### src/rtl/ci_block_ctrl.sv
// ci_block_ctrl: sequencing controller for the coder-interleaver datapath
// Ports:
//   clk, clear_n        clock, async active-low reset
//   k_size_6144, start  block size select and block start (IDLE only)
//   abort               sync abort back to IDLE from any state
//   byte_valid/ready    byte input handshake; shift_en is the shift-register strobe
//   k_latched           block size captured at start
//   mux_ind             serial bit index into the ci/cpii muxes
//   out_valid/ready     bit output handshake; out_last marks index K-1
//   busy, done, err_ovf status; err_ovf flags bytes offered outside LOAD
module ci_block_ctrl #(
  parameter int K_LARGE    = 6144,
  parameter int K_SMALL    = 1056,
  parameter int IDX_W      = 14,
  parameter int SETTLE_CYC = 2
) (
  input  logic             clk,
  input  logic             clear_n,
  input  logic             k_size_6144,
  input  logic             start,
  input  logic             abort,
  input  logic             byte_valid,
  output logic             byte_ready,
  output logic             shift_en,
  output logic             k_latched,
  output logic [IDX_W-1:0] mux_ind,
  output logic             out_valid,
  input  logic             out_ready,
  output logic             out_last,
  output logic             busy,
  output logic             done,
  output logic             err_ovf
);
  typedef enum logic [2:0] {IDLE, LOAD, SETTLE, STREAM, DONE} state_t;
  localparam logic [9:0]       NBL_M1 = 10'(K_LARGE / 8 - 1);
  localparam logic [9:0]       NBS_M1 = 10'(K_SMALL / 8 - 1);
  localparam logic [IDX_W-1:0] KL_M1  = IDX_W'(K_LARGE - 1);
  localparam logic [IDX_W-1:0] KS_M1  = IDX_W'(K_SMALL - 1);
  localparam logic [3:0]       SET_M1 = 4'(SETTLE_CYC - 1);
  state_t           state_q;
  logic [9:0]       byte_cnt_q;
  logic [3:0]       settle_cnt_q;
  logic [IDX_W-1:0] mux_ind_q;
  logic             byte_ready_q, out_valid_q, done_q, err_ovf_q, k_latched_q;
  logic [9:0]       nb_m1;
  logic [IDX_W-1:0] k_m1;
  logic             ovf_set;
  assign nb_m1      = k_latched_q ? NBL_M1 : NBS_M1;
  assign k_m1       = k_latched_q ? KL_M1 : KS_M1;
  // bytes offered while busy but not loading are dropped and flagged
  assign ovf_set    = byte_valid && state_q != IDLE && state_q != LOAD;
  assign shift_en   = byte_valid & byte_ready_q;
  assign byte_ready = byte_ready_q;
  assign k_latched  = k_latched_q;
  assign mux_ind    = mux_ind_q;
  assign out_valid  = out_valid_q;
  assign out_last   = out_valid_q & (mux_ind_q == k_m1);
  assign busy       = state_q != IDLE;
  assign done       = done_q;
  assign err_ovf    = err_ovf_q;
  always_ff @(posedge clk or negedge clear_n) begin
    if (!clear_n) begin
      state_q      <= IDLE;
      byte_cnt_q   <= '0;
      settle_cnt_q <= '0;
      mux_ind_q    <= '0;
      byte_ready_q <= 1'b0;
      out_valid_q  <= 1'b0;
      done_q       <= 1'b0;
      err_ovf_q    <= 1'b0;
      k_latched_q  <= 1'b0;
    end else if (abort && state_q != IDLE) begin
      state_q      <= IDLE;
      byte_cnt_q   <= '0;
      settle_cnt_q <= '0;
      mux_ind_q    <= '0;
      byte_ready_q <= 1'b0;
      out_valid_q  <= 1'b0;
      done_q       <= 1'b0;
      if (ovf_set) err_ovf_q <= 1'b1;
    end else begin
      done_q <= 1'b0;
      if (ovf_set) err_ovf_q <= 1'b1;
      case (state_q)
        IDLE:
          if (start && !abort) begin
            state_q      <= LOAD;
            k_latched_q  <= k_size_6144;
            byte_cnt_q   <= '0;
            err_ovf_q    <= 1'b0;
            byte_ready_q <= 1'b1;
          end
        LOAD:
          if (byte_valid) begin
            if (byte_cnt_q == nb_m1) begin
              state_q      <= SETTLE;
              byte_cnt_q   <= '0;
              settle_cnt_q <= '0;
              byte_ready_q <= 1'b0;
            end else begin
              byte_cnt_q <= byte_cnt_q + 10'd1;
            end
          end
        SETTLE:
          if (settle_cnt_q == SET_M1) begin
            state_q      <= STREAM;
            settle_cnt_q <= '0;
            mux_ind_q    <= '0;
            out_valid_q  <= 1'b1;
          end else begin
            settle_cnt_q <= settle_cnt_q + 4'd1;
          end
        STREAM:
          if (out_ready) begin
            if (mux_ind_q == k_m1) begin
              state_q     <= DONE;
              mux_ind_q   <= '0;
              out_valid_q <= 1'b0;
              done_q      <= 1'b1;
            end else begin
              mux_ind_q <= mux_ind_q + 1'b1;
            end
          end
        DONE:    state_q <= IDLE;
        default: state_q <= IDLE;
      endcase
    end
  end
endmodule

### config.mk
export PLATFORM = asap7
export DESIGN_NAME = ci_block_ctrl
export DESIGN_NICKNAME = d
export VERILOG_FILES = /design/src/rtl/ci_block_ctrl.sv
export SDC_FILE = /design/constraint.sdc
export NUM_CORES = 1
export LEC_CHECK = 0
export ABC_AREA = 1
export BUFFER_PORTS_ARGS = -buffer_cell BUFx2_ASAP7_75t_R
export CORE_MARGIN = 1.2
export CORE_UTILIZATION = 35
export CORNER = BC
export CTS_CLUSTER_DIAMETER = 50
export CTS_CLUSTER_SIZE = 24
export DETAILED_ROUTE_END_ITERATION = 8
export GPL_TIMING_DRIVEN = 0
export PLACE_DENSITY = 0.62
export REMOVE_ABC_BUFFERS = 1
export SLEW_MARGIN = 20
export SYNTH_ARGS = -nofsm -noshare
export SYNTH_HDL_FRONTEND = slang
export SYNTH_SLANG_ARGS = --single-unit
### constraint.sdc
# times in ps, capacitances in fF
create_clock -name clk -period 570 [get_ports clk]
set_input_delay 114 -clock clk [delete_from_list [all_inputs] [get_ports clk]]
set_output_delay 114 -clock clk [all_outputs]
set_load 1 [all_outputs]
=== Word-level counts from Yosys, hierarchy flattened ===
Cells that the tools add are included.

* Add/sub/neg operators: 3
* Eq/ne operators: 13
* Mux-type cells: 43
* Bitwise operators: 3
* Reduce and logical (&&, ||, !) cells: 17

{| class="wikitable"
|+ Operators by type and width
! operator !! count
|-
| $mux 14 || 4
|-
| $mux 10 || 5
|-
| $pmux 14 s2 || 1
|-
| $mux 3 || 7
|-
| $pmux 10 s2 || 1
|-
| $ne 3x3->1 const B || 6
|-
| $mux 1 || 16
|-
| $mux 4 || 4
|-
| $add 14x1->14 const B || 1
|-
| $eq 14x13->1 || 1
|-
| $mux 13 || 1
|-
| $pmux 3 s4 || 1
|-
| $reduce_and 3->1 || 4
|-
| $reduce_bool 3->1 || 4
|-
| $add 10x1->10 const B || 1
|-
| $eq 10x10->1 || 1
|-
| $pmux 4 s2 || 1
|-
| $reduce_and 4->1 || 2
|-
| $eq 3x2->1 const B || 2
|-
| $reduce_and 6->1 || 1
|-
| $add 4x1->4 const B || 1
|-
| $eq 4x1->1 const B || 1
|-
| $logic_and 1x1->1 || 4
|-
| $pmux 1 s2 || 2
|-
| 6 further kinds || 7
|}

* Register bits: 36
* Output and inout bits: 22

=== Logic depth before layout (Yosys ltp) ===
Gate-level depths: netlist of run 1.

* Word-level depth: 7
* Gate-level depth with buffers: 11

=== Least setup slack after synthesis of run 1 ===
No wires, ideal clock.

* Path kind: input to register
* From: in abort
* To: reg mux_ind_q[11], in the netlist mux_ind[11]
* Setup time: 15.1 ps
* Arrival: 243.1 ps
* Setup slack: 311.8 ps
* Stages on the path: 7
* Path through: INVx1 AND3x1 INVx1 AOI21x1 BUFx6f OAI21x1 OAI21x1

* Longest elaborated chain between the ends: 3
* Elaborated cells between the ends (all ways): 6
* Classes of those cells: eq/ne: 2; mux: 1; reduce/logical: 3

{| class="wikitable"
|+ RTL lines
! item !! RTL line !! source
|-
| start: declaration || 21 || <nowiki>input logic abort,</nowiki>
|-
| $logic_and 1x1->1 (*) || 72 || <nowiki>end else if (abort && state_q != IDLE) begin</nowiki>
|-
| $ne 3x3->1 (no source line) / $reduce_bool 3->1 (equally long branches) || - ||
|-
| $reduce_and 3->1 (no source line) || - ||
|-
| end signal: assignment || 121 || <nowiki>mux_ind_q <= mux_ind_q + 1'b1;</nowiki>
|-
| end: declaration || 43 || <nowiki>logic [IDX_W-1:0] mux_ind_q;</nowiki>
|}

Mark *: on every way between the ends. The rest lies on a longest branch, timed or not.
A chain may end at the register's enable or synchronous reset.

=== Worst setup path after layout of run 1 ===
* From: reg mux_ind_q[0], in the netlist mux_ind[0]
* To: out out_last

* Longest elaborated chain between the ends: 2

{| class="wikitable"
|+ RTL lines
! item !! RTL line !! source
|-
| $eq 14x13->1 || 57 || <nowiki>assign out_last = out_valid_q & (mux_ind_q == k_m1);</nowiki>
|-
| $and 1x1->1 || 57 ||
|-
| end: declaration || 29 || <nowiki>output logic out_last,</nowiki>
|}

Every way passes these cells.

==> summary.txt, run 1 <==
Die Y = 13.1 um
Max-Slew Margin vs Limit = 24.0%
TNS Setup = 0 ps
Post-CTS Resized = 0
DR vias = 2652
Clock root cell = BUFx4
I/O Pins = 29
CTS tree = built
Core area = 112 um^2
Syn avg cell area = 0.129 um^2
Slew @ Worst Pin = 243 ps
Max Cap Viol = 0
WL M2 = 306 um
Site Rows = 39
Clock Tree Buf Depth = 2
Final HPWL DP = 536 um
Commonest non-fill, non-tap cell in the layout = NAND2x1
Critical Path Fanout Max = 6
Worst VDD drop = 3270 uV
Largest cells by area after synthesis = DFFASRHQNx1, NAND2x1, OAI21x1
CTS sink count = 36
Via density = 5.84
Clock Latency Late Sink = 42 ps
Routed wire length = 698 um
M4 Wirelength = 51 um
M3 wire length = 326 um
Worst-path clk slew = 18 ps
Prevailing post-synth register cell = DFFASRHQNx1
GPL Wtd Cong = 0.532
Worst Hold Depth = 1
Cts bufs inserted = 5
Largest net degree at the start of global routing = 37
Most frequent cells in the layout = NAND2x1, INVx1, NOR2x1
Biggest area consumer among synthesized cells = DFFASRHQNx1
Mapped cell area = 40.0 um^2
Synth async-reset ratio = 100%
Postcts setup bufs = 0
CP required = 456 ps
First-pass GRT wire length = 1170 um
First DRT Iteration DRCs = 35
Peak Freq = 3.10 GHz
Post-synthesis register bit count = 36
Vias in the first global route = 2510
Worst path arrival time = 208 ps
Static Leak = 0.0224 uW
Hold Vio Cnt, Final = 0
Worst setup EP type = output pin
PD cells = 8320 mW/mm^2
Sequential area share after synthesis = 34.1%
Synth cell types = 30
Synth Instances = 311
Setup CP Type = reg -> out
Antenna cell count = 0
Post-placement cell count = 446
Minimum clock period = 322 ps
Final period util = 56.6%
GRT Residual Overflow = 0
TritonRoute pass-1 iters = 2
Layout Nets = 382
Initial Utilization = 35.7%
Slew Limit Fails = 0
H-tree Lvls = 2
Share of layout cells above drive strength 1 = 20.5%
Die width = 13.1 um
Remaining DRCs = 0
Port Buffers = 28
Hold-fix buffers, CTS = 0
Worst hold path type = reg -> reg
Critical Path Source Type = flop
RSZ-0062 raised after global routing = false
Total Routing Usage GR = 5.33%
Fill cells = 557
Warnings, synthesis = 1
Setup Skew = 2.03 ps
Die ar. = 171 um^2
Final ANT Viol Nets = 0
Finished Layout Cells = 454
Final setup vio count = 0
P&R area growth vs syn = 15.4%
Outcome = finished, final reports clean
Wire per inst = 1.54 um
R2R cell count = 9
Yosys top cell area share = 34.1%
==> worst paths after layout <==
path                                from            end  slack (ps)
min in group asynchronous        clear_n  byte_cnt_q[7]          92
min                        byte_cnt_q[1]  byte_cnt_q[1]          42
max in group asynchronous        clear_n     mux_ind[1]         455
max                           mux_ind[0]       out_last         248
max reg2reg                   state_q[0]     mux_ind[7]         256
min reg2reg                byte_cnt_q[1]  byte_cnt_q[1]          42
==> critical path: stages, from the launching register on <==
cell and delay (ps):
DFFASRHQNx1 58, NOR2x2 18, NAND2x2 18, NOR2x2 20
NAND2x2 13, NOR2x2 11, AND3x1 13, BUFx2 14
==> synthesized netlist by cell type, types with 2 or more instances <==
cell          n
AND3x1       12
NAND3x1       8
INVx2         2
AOI21x1      17
OA21x2        4
OR2x2         2
NOR3x1        3
NOR2x1       39
DFFASRHQNx1  36
BUFx6f        2
AND2x2        8
NAND2x2       5
NAND2x1      55
OAI21x1      36
NOR2x2        3
AO21x1        6
INVx1        45
AND4x1        3
XOR2x2       12
BUFx4f        2
BUFx3         2
==> routing by layer <==
metal  vias to the layer above  share of wire [%]  GRT usage, %
M1                        1069                  -             -
M2                        1488                 44          12.9
M3                          73                 47          9.87
M4                          20                7.3          2.15
M5                           2                2.0          1.31
M6                           0                  0             0
M7                           -                  0             0
==> logic make-up (layout without fill, tap and decap cells) <==
group | Yosys count | in the layout | share of synthesized area [%]
buffers and inverters | 56 | 86 | 7.69
DFF | 36 | 36 | 34.1
xor gates and xnor gates | 12 | 12 | 4.81
and+or+nand+nor | 139 | 139 | 33.8
other | 1 | 36 | 0.109
AOI/OAI and AO/OA | 67 | 67 | 19.5
==> metrics by stage <==
stage	worst slack [ps]	total power (uW)	cell area [um^2]	hold slack, ps	utilization [%]
floorplan	263	283	40.8	38.5	-
global placement	218	314	45.1	39.5	40.2
CTS	245	388	46.2	41.6	41.2
finish	248	384	46.2	41.7	41.2
global route	239	402	46.2	43.1	41.2
detailed placement	214	317	45.3	41.4	40.4
==> sequential cells by signal, summed over array words and instances (netlist names) <==
register / count
k_latched: 1
out_valid: 1
state_q: 3
byte_ready: 1
err_ovf: 1
byte_cnt_q: 10
settle_cnt_q: 4
done: 1
mux_ind: 14
==> report_power, final <==
group / internal [uW] / switching (uW) / leakage [uW]
Sequential: 82.1 / 18.3 / 0.00370
Clock: 36.0 / 34.7 / 0.000701
Combinational: 65.4 / 148 / 0.0180
Total: 183 / 201 / 0.0224
==> cell type report <==
cell class | count | area, um^2 | area share [%]
multi-input cells | 218 | 23.2 | 50.3
flip-flops and latches | 36 | 13.6 | 29.6
inverters | 49 | 2.30 | 4.99
well taps | 78 | 2.27 | 4.93
repair buffers | 29 | 2.25 | 4.86
tie cells | 36 | 1.57 | 3.41
clock buffers | 7 | 0.816 | 1.77
clock inverters | 1 | 0.0729 | 0.158
(Power assumes the default switching activity.)
==> run 2, diff against run 1 <==
--- a/config.mk
+++ b/config.mk
@@ -5,7 +5,7 @@
 export SDC_FILE = /design/constraint.sdc
 export NUM_CORES = 1
 export LEC_CHECK = 0
-export ABC_AREA = 1
+export ABC_AREA = 0
 export BUFFER_PORTS_ARGS = -buffer_cell BUFx2_ASAP7_75t_R
 export CORE_MARGIN = 1.2
 export CORE_UTILIZATION = 35
==> constraint.sdc (replaced) <==
# times in ps, capacitances in fF
create_clock -name clk -period 302 [get_ports clk]
set_input_delay 60.4 -clock clk [delete_from_list [all_inputs] [get_ports clk]]
set_output_delay 60.4 -clock clk [all_outputs]
set_load 1 [all_outputs]
==> run 2 against run 1 <==
Synthesized area is 19% lower. Clock power rose by 67%. Clock skew grew 2.0 ps. Global-route usage fell by 0.31 points. Sequential share of layout area up 6.9 points. Die area fell by 16%. Cell area decreased by 19%. Register-to-register slack lost 220 ps. Utilization is 0.23 points higher. Count of clock-buffer cells in the layout stayed put. Largest power group unchanged. Via count is 17% lower.
==> summary.txt, run 2 <==
Finished Layout Cells = 360
Sequential area share after synthesis = 42.2%
Post-synthesis register bit count = 36
DR vias = 2199
Static Leak = 0.0174 uW
Xor/xnor cell area share of the yosys netlist = 5.05%
Synth cell types = 42
Warnings, synthesis = 1
Worst hold path type = in -> reg
Total Routing Usage GR = 5.03%
First-pass GRT wire length = 966 um
Vias in the first global route = 2096
Critical Path Source Type = flop
Synth async-reset ratio = 100%
Adder-cell share of the synthesized area = 0%
Largest family of logic cells by synthesized area = simple AND/OR/NAND/NOR gates
Worst hold slack = 30.2 ps
Post-layout power = 630 uW
TNS Setup = 0 ps
Final HPWL DP = 416 um
Post-synthesis compound-gate area fraction = 17.4%
Yosys top cell area share = 42.2%
Worst path arrival time = 221 ps
Prevailing post-synth register cell = DFFASRHQNx1
Worst VDD drop = 4210 uV
Via density = 6.11
Cts bufs inserted = 5
Post-CTS Resized = 0
Port Buffers = 28
Largest net degree at the start of global routing = 37
Hold Vio Cnt, Final = 0
CTS sink count = 36
Layout Nets = 296
Antenna cell count = 0
Max Cap Viol = 0
Post-synthesis simple-gate area fraction = 26.4%
Wire per inst = 1.59 um
TritonRoute pass-1 iters = 4
Syn avg cell area = 0.140 um^2
Synth Instances = 230
Biggest area consumer among synthesized cells = DFFASRHQNx1
Initial Utilization = 35.8%
First DRT Iteration DRCs = 34
CTS tree = built
GPL Wtd Cong = 0.529
Routed wire length = 574 um
P&R area growth vs syn = 15.8%
Clock Tree Buf Depth = 2
Share of layout cells above drive strength 1 = 29.3%
Final Core Density = 41.4%
Die ar. = 144 um^2
H-tree Lvls = 2
RSZ-0062 raised after global routing = false
Post-placement cell count = 352
Worst setup EP type = output pin
Peak Freq = 3.56 GHz
Hold-fix buffers, CTS = 0
Final ANT Viol Nets = 0
Critical Path Fanout Max = 7
Core area = 90.3 um^2
Slew Limit Fails = 0
Clock Latency Late Sink = 40 ps
Top-count cell post-synth = DFFASRHQNx1
Most frequent cells in the layout = DFFASRHQNx1, TIEHIx1, BUFx2
Clock root cell = BUFx2
Final setup vio count = 0
Postcts setup bufs = 0
Setup CP Type = reg -> out
GRT Residual Overflow = 0
Remaining DRCs = 0
Slew @ Worst Pin = 118 ps
Final period util = 93.1%
Top cells by count, synth = DFFASRHQNx1, INVx1, NAND2x1, OR4x1
Mapped cell area = 32.3 um^2
Minimum clock period = 281 ps
CP required = 242 ps
Setup Skew = 3.98 ps
Largest cells by area after synthesis = DFFASRHQNx1, OAI21x1, OR4x1
Die Y = 12.0 um
Worst-path clk slew = 27 ps
Site Rows = 35
Outcome = finished, final reports clean
Largest register FFs = 14
PD cells = 16800 mW/mm^2
I/O Pins = 29
Max-Slew Margin vs Limit = 63.0%
Die width = 12.0 um
[run 2: cell count changes after synthesis, sizes merged, moves of 7 or more]
cell,change
NAND2,-45
NAND3,-7
XOR2,-9
OAI21,-23
OR3,+11
NOR2,-35
AOI21,-13
XNOR2,+7
OR4,+15
AO21,+7
INV,-15
[run 2: area by class of cell]
class | instances | area, um^2
timing repair buffer | 28 | 2.04
tie | 36 | 1.57
clock buffer | 7 | 0.714
multi-input combinational | 148 | 15.8
fill | 481 | 52.9
tap | 70 | 2.04
clock inverter | 1 | 0.0729
inverter | 34 | 1.55
sequential | 36 | 13.6
[run 2: final timing paths]
check | from | to | cells past startpoint | slack, ps
max | mux_ind[7] | out_last | 5 | 21
min | k_size_6144 | k_latched | 2 | 30
max reg2reg | state_q[0] | mux_ind[4] | 5 | 38
min reg2reg | byte_cnt_q[2] | byte_cnt_q[2] | 1 | 46
max in group asynchronous | clear_n | byte_cnt_q[7] | 1 | 239
min in group asynchronous | clear_n | state_q[2] | 1 | 40
[run 2: kinds of logic after synthesis]
| group | Yosys count |
|---|---|
| AND/OR/NAND/NOR | 89 |
| flip-flops | 36 |
| buffers and inverters | 45 |
| other | 1 |
| AO/OA/AOI/OAI | 49 |
| XOR/XNOR | 10 |
[run 2: critical path: stages, from the launching register on]
cell and delay [ps]:
DFFASRHQNx1 62, OR4x2 44, OR4x1 28, AO21x2 22, NOR2x1 9, BUFx2 15
[run 2: report_power, final]
part | internal, uW | switching [uW] | total, uW
registers | 165 | 58.9 | 224
logic | 134 | 153 | 287
clock network | 53.9 | 64.0 | 118
[run 2: per-stage QoR]
stage | setup WS [ps] | area [um^2]
floorplan | 57.7 | 32.6
CTS | 21.1 | 37.4
global route | 14.2 | 37.4
global placement | 39.6 | 36.6
detailed placement | 38.6 | 36.6
finish | 20.8 | 37.4
[run 2: routing by layer]
| layer | GRT usage [%] | wire [um] |
|---|---|---|
| M2 | 11.9 | 245 |
| M3 | 9.28 | 270 |
| M4 | 1.57 | 37 |
| M5 | 1.95 | 20 |
| M6 | 0 | 0 |
| M7 | 0 | 0 |
==> run 3, diff against run 2 <==
--- a/config.mk
+++ b/config.mk
@@ -7,6 +7,8 @@
 export LEC_CHECK = 0
 export ABC_AREA = 0
 export BUFFER_PORTS_ARGS = -buffer_cell BUFx2_ASAP7_75t_R
+export CELL_PAD_IN_SITES_DETAIL_PLACEMENT = 0
+export CELL_PAD_IN_SITES_GLOBAL_PLACEMENT = 1
 export CORE_MARGIN = 1.2
 export CORE_UTILIZATION = 35
 export CORNER = BC
@@ -14,8 +16,7 @@
 export CTS_CLUSTER_SIZE = 24
 export DETAILED_ROUTE_END_ITERATION = 8
 export GPL_TIMING_DRIVEN = 0
-export PLACE_DENSITY = 0.62
-export REMOVE_ABC_BUFFERS = 1
+export PLACE_DENSITY = 0.72
 export SLEW_MARGIN = 20
 export SYNTH_ARGS = -nofsm -noshare
 export SYNTH_HDL_FRONTEND = slang
==> run 3 against run 2 <==
Sequential share of layout area is 1.1 points lower. Critical path depth unchanged. Combinational power grew 25%. Maximum frequency up 2.4%. Die area did not move. Non-clock buffer count increased by 10.
==> summary.txt, run 3 (same netlist as run 2, synthesis figures left out) <==
Outcome = finished, final reports clean
Port Buffers = 27
CTS tree = built
Seq pwr share = 30.2%
Critical Path Source Type = flop
TNS Setup = 0 ps
Comb pwr share = 53.9%
Final period util = 90.9%
Die width = 12.0 um
Cts bufs inserted = 5
Wire per inst = 1.58 um
TritonRoute pass-1 iters = 2
Largest net degree at the start of global routing = 37
Slew Limit Fails = 0
Post-placement cell count = 362
Core area = 90.3 um^2
Clock Latency Late Sink = 39 ps
CP max-delay cell = DFFASRHQNx1
Internal cell power = 378 uW
Share of layout cells above drive strength 1 = 31.7%
Clk pwr share = 16.0%
Peak Freq = 3.64 GHz
Clock Tree Buf Depth = 2
CP max stage delay = 60 ps
Final setup margin = 27.5 ps
Final HPWL DP = 441 um
Setup Slack @ Placement = 61.8 ps
Minimum clock period = 274 ps
PD cells = 17200 mW/mm^2
First-pass GRT wire length = 962 um
I/O Pins = 29
Max Cap Viol = 0
Most frequent cells in the layout = DFFASRHQNx1, TIEHIx1, BUFx2
Buf/Inv on CP = 1
M4 Wirelength = 38 um
Worst setup EP type = output pin
RSZ-0062 raised after global routing = false
First DRT Iteration DRCs = 61
Antenna cell count = 0
Via density = 6.13
Switching power = 286 uW
Worst hold path type = in -> reg
WL M2 = 246 um
H-tree Lvls = 2
Postcts setup bufs = 0
Site Rows = 35
Delay-heaviest family, CP = simple AND/OR/NAND/NOR gates
Finished Layout Cells = 370
Max-Slew Margin vs Limit = 62.6%
Static Leak = 0.0187 uW
Switching Share = 43.1%
Clock root cell = BUFx2
Crit-path cells = OR4x2 > OR4x1 > AO21x2 > NOR2x1 > BUFx2
Worst-path clk slew = 26 ps
Layout Nets = 306
Initial Utilization = 35.8%
Worst path arrival time = 214 ps
Final setup vio count = 0
CTS sink count = 36
Die ar. = 144 um^2
Routed wire length = 583 um
P&R area growth vs syn = 19.3%
Vias in the first global route = 1976
Hold Vio Cnt, Final = 0
Remaining DRCs = 0
Total Routing Usage GR = 5.00%
GPL Wtd Cong = 0.551
M3 wire length = 278 um
GRT Residual Overflow = 0
Largest register FFs = 14
Die Y = 12.0 um
Post-CTS Resized = 0
DR vias = 2267
Final Core Density = 42.7%
Hold-fix buffers, CTS = 0
Slew @ Worst Pin = 120 ps
CP required = 242 ps
Fill cells = 478
Setup CP Type = reg -> out
Critical Path Fanout Max = 7
Setup Skew = 3.25 ps
Final ANT Viol Nets = 0
Worst VDD drop = 4240 uV
## run 3: cell count changes in the layout (fill, tap and decap cells not counted), sizes merged
| cell | previous run | this run |
|---|---|---|
| BUF | 35 | 45 |
## run 3: metal layers
layer,GRT usage (%),vias up,share of wire (%)
M6,0,0,0
M2,11.9,1241,42
M4,1.60,22,6.5
M1,-,886,-
M7,0,-,0
M3,9.36,118,48
M5,1.62,0,3.4
## run 3: path summary, 6_finish.rpt
kind,from,end,slack (ps),cells after the start
hold reg to reg,byte_cnt_q[2],byte_cnt_q[2],46,1
min in group asynchronous,clear_n,byte_cnt_q[6],39,1
setup reg to reg,state_q[0],mux_ind[12],66,8
max in group asynchronous,clear_n,state_q[2],237,1
hold / removal,k_size_6144,k_latched,32,2
setup / recovery,mux_ind[6],out_last,28,5
## run 3: final cells by class
cell class	count	area [um^2]	area share, %
clock buffers	7	0.612	1.59
clock inverters	1	0.0875	0.227
tie cells	36	1.57	4.08
flip-flops and latches	36	13.6	35.4
well taps	70	2.04	5.30
inverters	34	1.55	4.01
repair buffers	27	1.97	5.11
multi-input cells	148	15.8	41.0
plain buffers	11	1.28	3.33
## run 3: power groups by stage
stage / Sequential (uW) / Combinational, uW / Clock, uW
floorplan: 200 / 303 / 0
global placement: 204 / 358 / 0
detailed placement: 205 / 358 / 0
CTS: 201 / 360 / 108
global route: 203 / 376 / 113
finish: 200 / 358 / 106
## run 3: through the flow
step / total power [uW] / hold slack, ps / area (um^2)
after floorplan: 503 / 42.5 / 33.8
after CTS: 669 / 31.0 / 38.5
after detailed placement: 563 / 45.2 / 37.8
after global routing: 692 / 29.4 / 38.5
final: 664 / 31.7 / 38.5
after global placement: 562 / 44.9 / 37.8
## run 3: worst register-to-register path, stage delays in order (launching register included)
cell         delay (ps)
DFFASRHQNx1          57
BUFx6f               24
NAND2x2              12
NAND2x1              11
AO222x2              34
BUFx6f               18
OR5x1                40
XNOR2x1              12
AND2x4               15
